`config.mk`:
```
export PLATFORM = asap7
export DESIGN_NAME = decode_cycle
export DESIGN_NICKNAME = d
export VERILOG_FILES = /design/src/rtl/riscv_pkg.sv /design/src/rtl/register_file.sv /design/src/rtl/decode_cycle.sv
export SDC_FILE = /design/constraint.sdc
export NUM_CORES = 2
export LEC_CHECK = 0
export BUFFER_PORTS_ARGS = -buffer_cell BUFx4_ASAP7_75t_R
export CORE_MARGIN = 1.2
export CORE_UTILIZATION = 38
export CORNER = BC
export DETAILED_ROUTE_END_ITERATION = 10
export RECOVER_POWER = 25
export SETUP_SLACK_MARGIN = 30.0
export SYNTH_ARGS = -nofsm -noshare
export SYNTH_HDL_FRONTEND = slang
export SYNTH_HIERARCHICAL = 1
export SYNTH_MINIMUM_KEEP_SIZE = 0
export SYNTH_SLANG_ARGS = --single-unit
```
`constraint.sdc`:
```
# times in ps, capacitances in fF
create_clock -name clk -period 3400 [get_ports clk]
set_clock_uncertainty 10 [all_clocks]
set_input_delay 340 -clock clk [delete_from_list [all_inputs] [get_ports clk]]
set_output_delay 340 -clock clk [all_outputs]
set_load 5 [all_outputs]
```
`src/rtl/riscv_pkg.sv`:
```
// Shared RV32I decode constants and the ID/EX pipeline register layout.
package riscv_pkg;
    localparam int XLEN_C       = 32;
    localparam int REG_ADDR_W_C = 5;

    localparam logic [6:0] OP_R   = 7'b0110011;
    localparam logic [6:0] OP_I   = 7'b0010011;
    localparam logic [6:0] OP_LW  = 7'b0000011;
    localparam logic [6:0] OP_SW  = 7'b0100011;
    localparam logic [6:0] OP_BEQ = 7'b1100011;
    localparam logic [6:0] OP_JAL = 7'b1101111;

    localparam logic [2:0] ALU_ADD = 3'b000;
    localparam logic [2:0] ALU_SUB = 3'b001;
    localparam logic [2:0] ALU_AND = 3'b010;
    localparam logic [2:0] ALU_OR  = 3'b011;
    localparam logic [2:0] ALU_SLT = 3'b101;

    localparam logic [1:0] RES_ALU = 2'b00;
    localparam logic [1:0] RES_MEM = 2'b01;
    localparam logic [1:0] RES_PC4 = 2'b10;

    localparam logic [2:0] IMM_NONE = 3'd0;
    localparam logic [2:0] IMM_I    = 3'd1;
    localparam logic [2:0] IMM_S    = 3'd2;
    localparam logic [2:0] IMM_B    = 3'd3;
    localparam logic [2:0] IMM_J    = 3'd4;

    typedef struct packed {
        logic       regWrite;
        logic       memWrite;
        logic       branch;
        logic       jump;
        logic       aluSrc;
        logic [1:0] resultSrc;
        logic [2:0] aluControl;
    } ctrlT;

    typedef struct packed {
        ctrlT                    ctrl;
        logic [XLEN_C-1:0]       rd1;
        logic [XLEN_C-1:0]       rd2;
        logic [XLEN_C-1:0]       immExt;
        logic [REG_ADDR_W_C-1:0] rs1;
        logic [REG_ADDR_W_C-1:0] rs2;
        logic [REG_ADDR_W_C-1:0] rd;
        logic [XLEN_C-1:0]       currentPc;
        logic [XLEN_C-1:0]       nextPc;
    } idExT;
endpackage

```
`src/rtl/register_file.sv`:
```
// 2R1W register file: x0 hardwired to zero, async clear, write-through bypass.
module register_file #(
    parameter int XLEN       = 32,
    parameter int REG_ADDR_W = 5
) (
    input  logic                  clk,
    input  logic                  rst,
    input  logic [REG_ADDR_W-1:0] ra1,
    input  logic [REG_ADDR_W-1:0] ra2,
    input  logic                  we,
    input  logic [REG_ADDR_W-1:0] wa,
    input  logic [XLEN-1:0]       wd,
    output logic [XLEN-1:0]       rd1,
    output logic [XLEN-1:0]       rd2
);
    localparam int NREGS = 1 << REG_ADDR_W;

    logic [XLEN-1:0] mem [NREGS];
    logic            wrEn;

    assign wrEn = we && !rst && (wa != '0);

    always_ff @(posedge clk or posedge rst) begin
        if (rst) begin
            mem <= '{default: '0};
        end else if (wrEn) begin
            mem[wa] <= wd;
        end
    end

    // Bypass lets a write-back and a dependent decode share one cycle.
    assign rd1 = (ra1 == '0) ? '0 : (wrEn && wa == ra1) ? wd : mem[ra1];
    assign rd2 = (ra2 == '0) ? '0 : (wrEn && wa == ra2) ? wd : mem[ra2];
endmodule

```
`src/rtl/decode_cycle.sv`:
```
// RV32I decode stage: control decode, immediate extension, operand read, ID/EX register.
module decode_cycle
    import riscv_pkg::*;
#(
    parameter int XLEN       = 32,
    parameter int REG_ADDR_W = 5
) (
    input  logic                  clk,
    input  logic                  rst,
    input  logic [XLEN-1:0]       InstrD,
    input  logic [XLEN-1:0]       CurrentPCD,
    input  logic [XLEN-1:0]       NextPCD,
    input  logic                  RegWriteW,
    input  logic [REG_ADDR_W-1:0] RDW,
    input  logic [XLEN-1:0]       ResultW,
    input  logic                  FlushE,
    output logic                  RegWriteE,
    output logic                  MemWriteE,
    output logic                  BranchE,
    output logic                  JumpE,
    output logic                  ALUSrcE,
    output logic [1:0]            ResultSrcE,
    output logic [2:0]            ALUControlE,
    output logic [XLEN-1:0]       RD1E,
    output logic [XLEN-1:0]       RD2E,
    output logic [XLEN-1:0]       ImmExtE,
    output logic [REG_ADDR_W-1:0] Rs1E,
    output logic [REG_ADDR_W-1:0] Rs2E,
    output logic [REG_ADDR_W-1:0] RdE,
    output logic [XLEN-1:0]       CurrentPCE,
    output logic [XLEN-1:0]       NextPCE
);
    logic [6:0]      opcode;
    logic [2:0]      funct3;
    logic            funct7b5;
    logic [2:0]      immSel;
    logic            aluDecode;
    ctrlT            ctrl;
    logic [XLEN-1:0] immExt;
    logic [XLEN-1:0] rd1;
    logic [XLEN-1:0] rd2;
    idExT            idExNext;
    idExT            idEx;

    assign opcode   = InstrD[6:0];
    assign funct3   = InstrD[14:12];
    assign funct7b5 = InstrD[30];

    always_comb begin
        ctrl      = '0;
        immSel    = IMM_NONE;
        aluDecode = 1'b0;
        case (opcode)
            OP_R: begin
                ctrl.regWrite = 1'b1;
                aluDecode     = 1'b1;
            end
            OP_I: begin
                ctrl.regWrite = 1'b1;
                ctrl.aluSrc   = 1'b1;
                aluDecode     = 1'b1;
                immSel        = IMM_I;
            end
            OP_LW: begin
                ctrl.regWrite  = 1'b1;
                ctrl.resultSrc = RES_MEM;
                ctrl.aluSrc    = 1'b1;
                immSel         = IMM_I;
            end
            OP_SW: begin
                ctrl.memWrite = 1'b1;
                ctrl.aluSrc   = 1'b1;
                immSel        = IMM_S;
            end
            OP_BEQ: begin
                ctrl.branch     = 1'b1;
                ctrl.aluControl = ALU_SUB;
                immSel          = IMM_B;
            end
            OP_JAL: begin
                ctrl.jump      = 1'b1;
                ctrl.regWrite  = 1'b1;
                ctrl.resultSrc = RES_PC4;
                immSel         = IMM_J;
            end
            default: ;
        endcase

        // funct7[5] only selects sub for R-type; in I-type it is immediate data.
        if (aluDecode) begin
            case (funct3)
                3'b000:  ctrl.aluControl = (opcode == OP_R && funct7b5) ? ALU_SUB : ALU_ADD;
                3'b010:  ctrl.aluControl = ALU_SLT;
                3'b110:  ctrl.aluControl = ALU_OR;
                3'b111:  ctrl.aluControl = ALU_AND;
                default: ctrl.aluControl = ALU_ADD;
            endcase
        end
    end

    always_comb begin
        case (immSel)
            IMM_I:   immExt = {{(XLEN-12){InstrD[31]}}, InstrD[31:20]};
            IMM_S:   immExt = {{(XLEN-12){InstrD[31]}}, InstrD[31:25], InstrD[11:7]};
            IMM_B:   immExt = {{(XLEN-13){InstrD[31]}}, InstrD[31], InstrD[7],
                               InstrD[30:25], InstrD[11:8], 1'b0};
            IMM_J:   immExt = {{(XLEN-21){InstrD[31]}}, InstrD[31], InstrD[19:12],
                               InstrD[20], InstrD[30:21], 1'b0};
            default: immExt = '0;
        endcase
    end

    register_file #(
        .XLEN       (XLEN),
        .REG_ADDR_W (REG_ADDR_W)
    ) uRegFile (
        .clk (clk),
        .rst (rst),
        .ra1 (InstrD[19:15]),
        .ra2 (InstrD[24:20]),
        .we  (RegWriteW),
        .wa  (RDW),
        .wd  (ResultW),
        .rd1 (rd1),
        .rd2 (rd2)
    );

    always_comb begin
        idExNext           = '0;
        idExNext.ctrl      = ctrl;
        idExNext.rd1       = rd1;
        idExNext.rd2       = rd2;
        idExNext.immExt    = immExt;
        idExNext.rs1       = InstrD[19:15];
        idExNext.rs2       = InstrD[24:20];
        idExNext.rd        = InstrD[11:7];
        idExNext.currentPc = CurrentPCD;
        idExNext.nextPc    = NextPCD;
    end

    always_ff @(posedge clk or posedge rst) begin
        if (rst) begin
            idEx <= '0;
        end else if (FlushE) begin
            idEx <= '0;
        end else begin
            idEx <= idExNext;
        end
    end

    assign RegWriteE   = idEx.ctrl.regWrite;
    assign MemWriteE   = idEx.ctrl.memWrite;
    assign BranchE     = idEx.ctrl.branch;
    assign JumpE       = idEx.ctrl.jump;
    assign ALUSrcE     = idEx.ctrl.aluSrc;
    assign ResultSrcE  = idEx.ctrl.resultSrc;
    assign ALUControlE = idEx.ctrl.aluControl;
    assign RD1E        = idEx.rd1;
    assign RD2E        = idEx.rd2;
    assign ImmExtE     = idEx.immExt;
    assign Rs1E        = idEx.rs1;
    assign Rs2E        = idEx.rs2;
    assign RdE         = idEx.rd;
    assign CurrentPCE  = idEx.currentPc;
    assign NextPCE     = idEx.nextPc;
endmodule

```
==> impl_summary.txt <==
----------------------------------------------------
[Status]
  Outcome ... finished with violations
  Failing checks ... max-capacitance violations, max-slew violations

[CTS]
  Maximum count of clock buffers along a single path ... 3
  Clock-pin transition on the worst setup and hold timing paths ... about 13 ps
  Cts bufs inserted ... 67
  Clock latency on the worst-skew pair ... a little over 80 ps
  Clock tree from TritonCTS ... done
  Sinks on Clock Net ... 1165
  Root Driver ... BUFx16f_ASAP7_75t_R
  Post-CTS Setup Inserts ... 0
  Clock H-tree levels ... 3
  Cts-stage hold buffer count ... 0
  PostCTS Resize Cnt ... 0

[Routing]
  Wire length on M2 ... ~12 mm
  Starting DRT DRC Count ... 2395
  Wire length reported by the detailed router ... 36.0 mm
  Total M4 wirelength after detailed routing ... between 5 and 6 mm
  Post-route ant nets ... 0
  Number of DRC violations after detailed routing ... 0
  Average wire per cell in the routed design ... 3.92 um
  First-pass iteration count of the detailed router ... 5
  Sum of M3 wire segment lengths after detailed routing ... 17.0 mm
  Vias/cell ... 9.02
  Vias after detailed routing ... 82.8k
  Max Used Layer ... M7

[Logic synthesis]
  Cell accounting for the most synthesized area ... DFFASRHQNx1_ASAP7_75t_R
  Syn avg cell area ... roughly 0.13 sq um
  Leading post-synthesis cells by cell area ... DFFASRHQNx1_ASAP7_75t_R, NAND2x1_ASAP7_75t_R, OA21x2_ASAP7_75t_R, OA211x2_ASAP7_75t_R, AO21x1_ASAP7_75t_R
  Share of async-settable or async-resettable flops after synthesis ... 100%
  Yosys top cell area share ... 43.0%
  Ys flop type ... DFFASRHQNx1_ASAP7_75t_R
  Syn Std Cell Area ... 1030 sq um
  Synthesized flop and latch total ... about 1.2k
  Proportion of synthesized chip area in sequential cells ... 43.0%
  Number of warning messages in the yosys log ... 33
  Syn Inst Count ... 7653
  Netlist cell types ... 40

[Timing]
  Maximum achievable frequency ... 1140 MHz
  Worst slew margin relative to its limit ... -58.1%
  Crit path time final ... 877 ps
  Unrepaired setup endpoints after global routing ... no
  Aggregate negative setup slack ... 0 ps
  Count of final hold-check violations ... 0
  Count of endpoints failing setup in the final report ... 0
  Period Utilization, post-route ... 25.8%
  Transition at the pin with the smallest max-transition slack ... 506 ps
  Number of max-slew violations in the final report ... 486

[Worst setup path]
  Critical Path Sink Type ... async pin
  Setup slack of the most critical reg-to-reg path ... 3174 ps
  Worst Setup Path Type ... in2async
  Arrival time of data at the critical path endpoint ... 961 ps
  CP startpoint kind ... primary input
  Required time of the worst setup path ... roughly 3500 ps
  Critical Path Fanout Max ... 100

[Die]
  Total number of placement rows ... 192
  I/O pin total ... 322
  Die Span Y ... approximately 54 um
  DIE AREA ... ~3000 sq um
  Area of the core region ... 2690 sq um
  Starting density of the core ... 38.2%
  Horizontal die dimension ... 54.4 um

[GRT]
  All-Layer GR Usage ... 14.0%
  Leftover overflow at the end of global routing ... 0
  Pin count of the biggest net entering global routing ... about 110
  Via count of the first global-routing pass ... 67.3k
  Global-route wire length before repair ... slightly below 50 mm

[Place]
  Detailed-placement wirelength estimate ... 20.4 mm
  Instance count after placement with tap cells included ... 9062
  Final RePlAce weighted congestion ... 0.596
  PortBufs ... between 300 and 400

[Worst hold path]
  Worst Hold Class ... reg2reg

[Final layout]
  Share of final-layout standard cells stronger than drive strength 1 ... approximately a third
  Synthesis-to-layout area growth ... 8.94%
  Net count reported at finish ... 8695
  Final non-filler cell total ... just over 9k
  Antenna diodes ... 0
  Footprint of the flip-flops and latches ... 442 sq um
  Fill cell count ... 13.3k
  Multi-input gate area in the final layout ... a little over 500 sq um

[Power]
  Power per Cell Area ... 1340 nW/um^2
  Leakage ... 628 nW
  Worst IR Drop VDD ... 0.000578 V

[Flow run]
  Number of violations of the max-capacitance limit ... 4

----------------------------------------------------
==> worst max-delay path, cell delays in order <==
cell               delay, ps
BUFx4_ASAP7_75t_R         18
INVx1_ASAP7_75t_R        139
BUFx2_ASAP7_75t_R         81
BUFx2_ASAP7_75t_R        132
BUFx3_ASAP7_75t_R         71
==> final cells by class <==
type | instances | area share, %
inverters | 572 | 2.25
well taps | 578 | 1.51
clock buffers | 102 | 3.08
flip-flops and latches | 1165 | 39.4
clock inverters | 12 | 0.108
multi-input cells | 5156 | 45.1
tie cells | 1165 | 4.55
repair buffers | 431 | 3.97
==> synthesized netlist by cell type, types with 2 or more instances <==
cell type and count:
AND4x2_ASAP7_75t_R 2, INVx2_ASAP7_75t_R 3, XNOR2x2_ASAP7_75t_R 5, BUFx4f_ASAP7_75t_R 6, AND4x1_ASAP7_75t_R 8, TIEHIx1_ASAP7_75t_R 2
AOI211x1_ASAP7_75t_R 15, AO21x1_ASAP7_75t_R 602, OR2x2_ASAP7_75t_R 116, BUFx2_ASAP7_75t_R 684, AND2x2_ASAP7_75t_R 398, NAND2x2_ASAP7_75t_R 4
OA211x2_ASAP7_75t_R 546, OA21x2_ASAP7_75t_R 1237, NAND2x1_ASAP7_75t_R 1492, DFFASRHQNx1_ASAP7_75t_R 1165, AO33x2_ASAP7_75t_R 3, OR4x1_ASAP7_75t_R 40
XOR2x2_ASAP7_75t_R 5, AO221x1_ASAP7_75t_R 68, AOI22x1_ASAP7_75t_R 28, OAI21x1_ASAP7_75t_R 87, OR5x1_ASAP7_75t_R 3, NOR2x1_ASAP7_75t_R 78
OR3x1_ASAP7_75t_R 152, AND5x1_ASAP7_75t_R 2, AO222x2_ASAP7_75t_R 5, AO22x1_ASAP7_75t_R 16, INVx1_ASAP7_75t_R 569, AOI221x1_ASAP7_75t_R 14
BUFx6f_ASAP7_75t_R 7, BUFx3_ASAP7_75t_R 61, AOI21x1_ASAP7_75t_R 42, AO32x1_ASAP7_75t_R 111, AND3x1_ASAP7_75t_R 72
==> worst paths after layout <==
check                                    end               from  cells past startpoint
max                        uRegFile/mem[502]                rst                      5
min                        uRegFile/mem[938]  uRegFile/mem[938]                      2
max reg2reg                          RD1E[0]  uRegFile/mem[384]                      7
min reg2reg                uRegFile/mem[938]  uRegFile/mem[938]                      2
max in group clk             uRegFile/mem[0]                rst                      9
min in group asynchronous     CurrentPCE[20]                rst                      2
==> where the power goes <==
group	switching [mW]	leakage [nW]	internal, mW	total (mW)
clock network	0.198	36.0	0.302	0.500
registers	0.0639	143	0.539	0.603
logic	0.190	449	0.211	0.401
==> cell families (layout without fill, tap and decap cells) <==
kind of cell | Yosys count | after routing | synth area share [%]
DFF | 1165 | 1165 | 43.0
AOI/OAI and AO/OA | 2776 | 2776 | 28.6
other | 2 | 1165 | 0.00851
xor gates and xnor gates | 10 | 10 | 0.156
and+or+nand+nor | 2370 | 2370 | 20.3
buffers and inverters | 1330 | 1117 | 7.98
==> per-stage QoR <==
stage / total power [mW] / cell area, sq um / worst slack, ps / hold WS [ps] / utilization, %
detailed placement: 1.00 / 1080 / 2590 / 37.7 / 40.2
CTS: 1.50 / 1120 / 2684 / 38.3 / 41.6
global route: 1.53 / 1120 / 2496 / 39.2 / 41.6
finish: 1.50 / 1120 / 2523 / 38.3 / 41.6
floorplan: 0.994 / 1080 / 555 / 36.9 / -
global placement: 1.00 / 1080 / 2595 / 38.0 / 40.2
==> registers in the layout, indices dropped and copies added (netlist names) <==
signal,cells
uRegFile/mem,992
CurrentPCE,32
NextPCE,32
RD1E,32
RD2E,32
ImmExtE,21
RdE,5
Rs1E,5
Rs2E,5
ALUControlE,3
ALUSrcE,1
BranchE,1
JumpE,1
MemWriteE,1
RegWriteE,1
ResultSrcE,1
==> layout by cell type, fill, tap and decap left out, types with 21 or more instances in the layout <==
cell type                count
AND2x2_ASAP7_75t_R         398
OR3x1_ASAP7_75t_R          150
OA211x2_ASAP7_75t_R        546
AO21x1_ASAP7_75t_R         602
BUFx6f_ASAP7_75t_R          21
NAND2x1_ASAP7_75t_R       1480
AO221x1_ASAP7_75t_R         68
OA21x2_ASAP7_75t_R        1237
AOI22x1_ASAP7_75t_R         28
NOR2x1_ASAP7_75t_R          77
BUFx4_ASAP7_75t_R          317
BUFx24_ASAP7_75t_R          62
BUFx2_ASAP7_75t_R           24
AOI21x1_ASAP7_75t_R         42
OR4x1_ASAP7_75t_R           40
AND3x1_ASAP7_75t_R          70
OR2x2_ASAP7_75t_R          116
INVx1_ASAP7_75t_R          565
DFFASRHQNx1_ASAP7_75t_R   1165
OAI21x1_ASAP7_75t_R         87
BUFx3_ASAP7_75t_R           77
TIEHIx1_ASAP7_75t_R       1165
AO32x1_ASAP7_75t_R         111
==> per-layer routing <==
metal | vias to the layer above | global-route usage [%]
M7 | - | 0.0241
M2 | 47800 | 33.3
M6 | 2 | 0.00621
M4 | 565 | 4.89
M5 | 17 | 2.52
M3 | 7912 | 27.7
M1 | 26500 | -
Note: power is estimated with default switching activity, not from simulation.
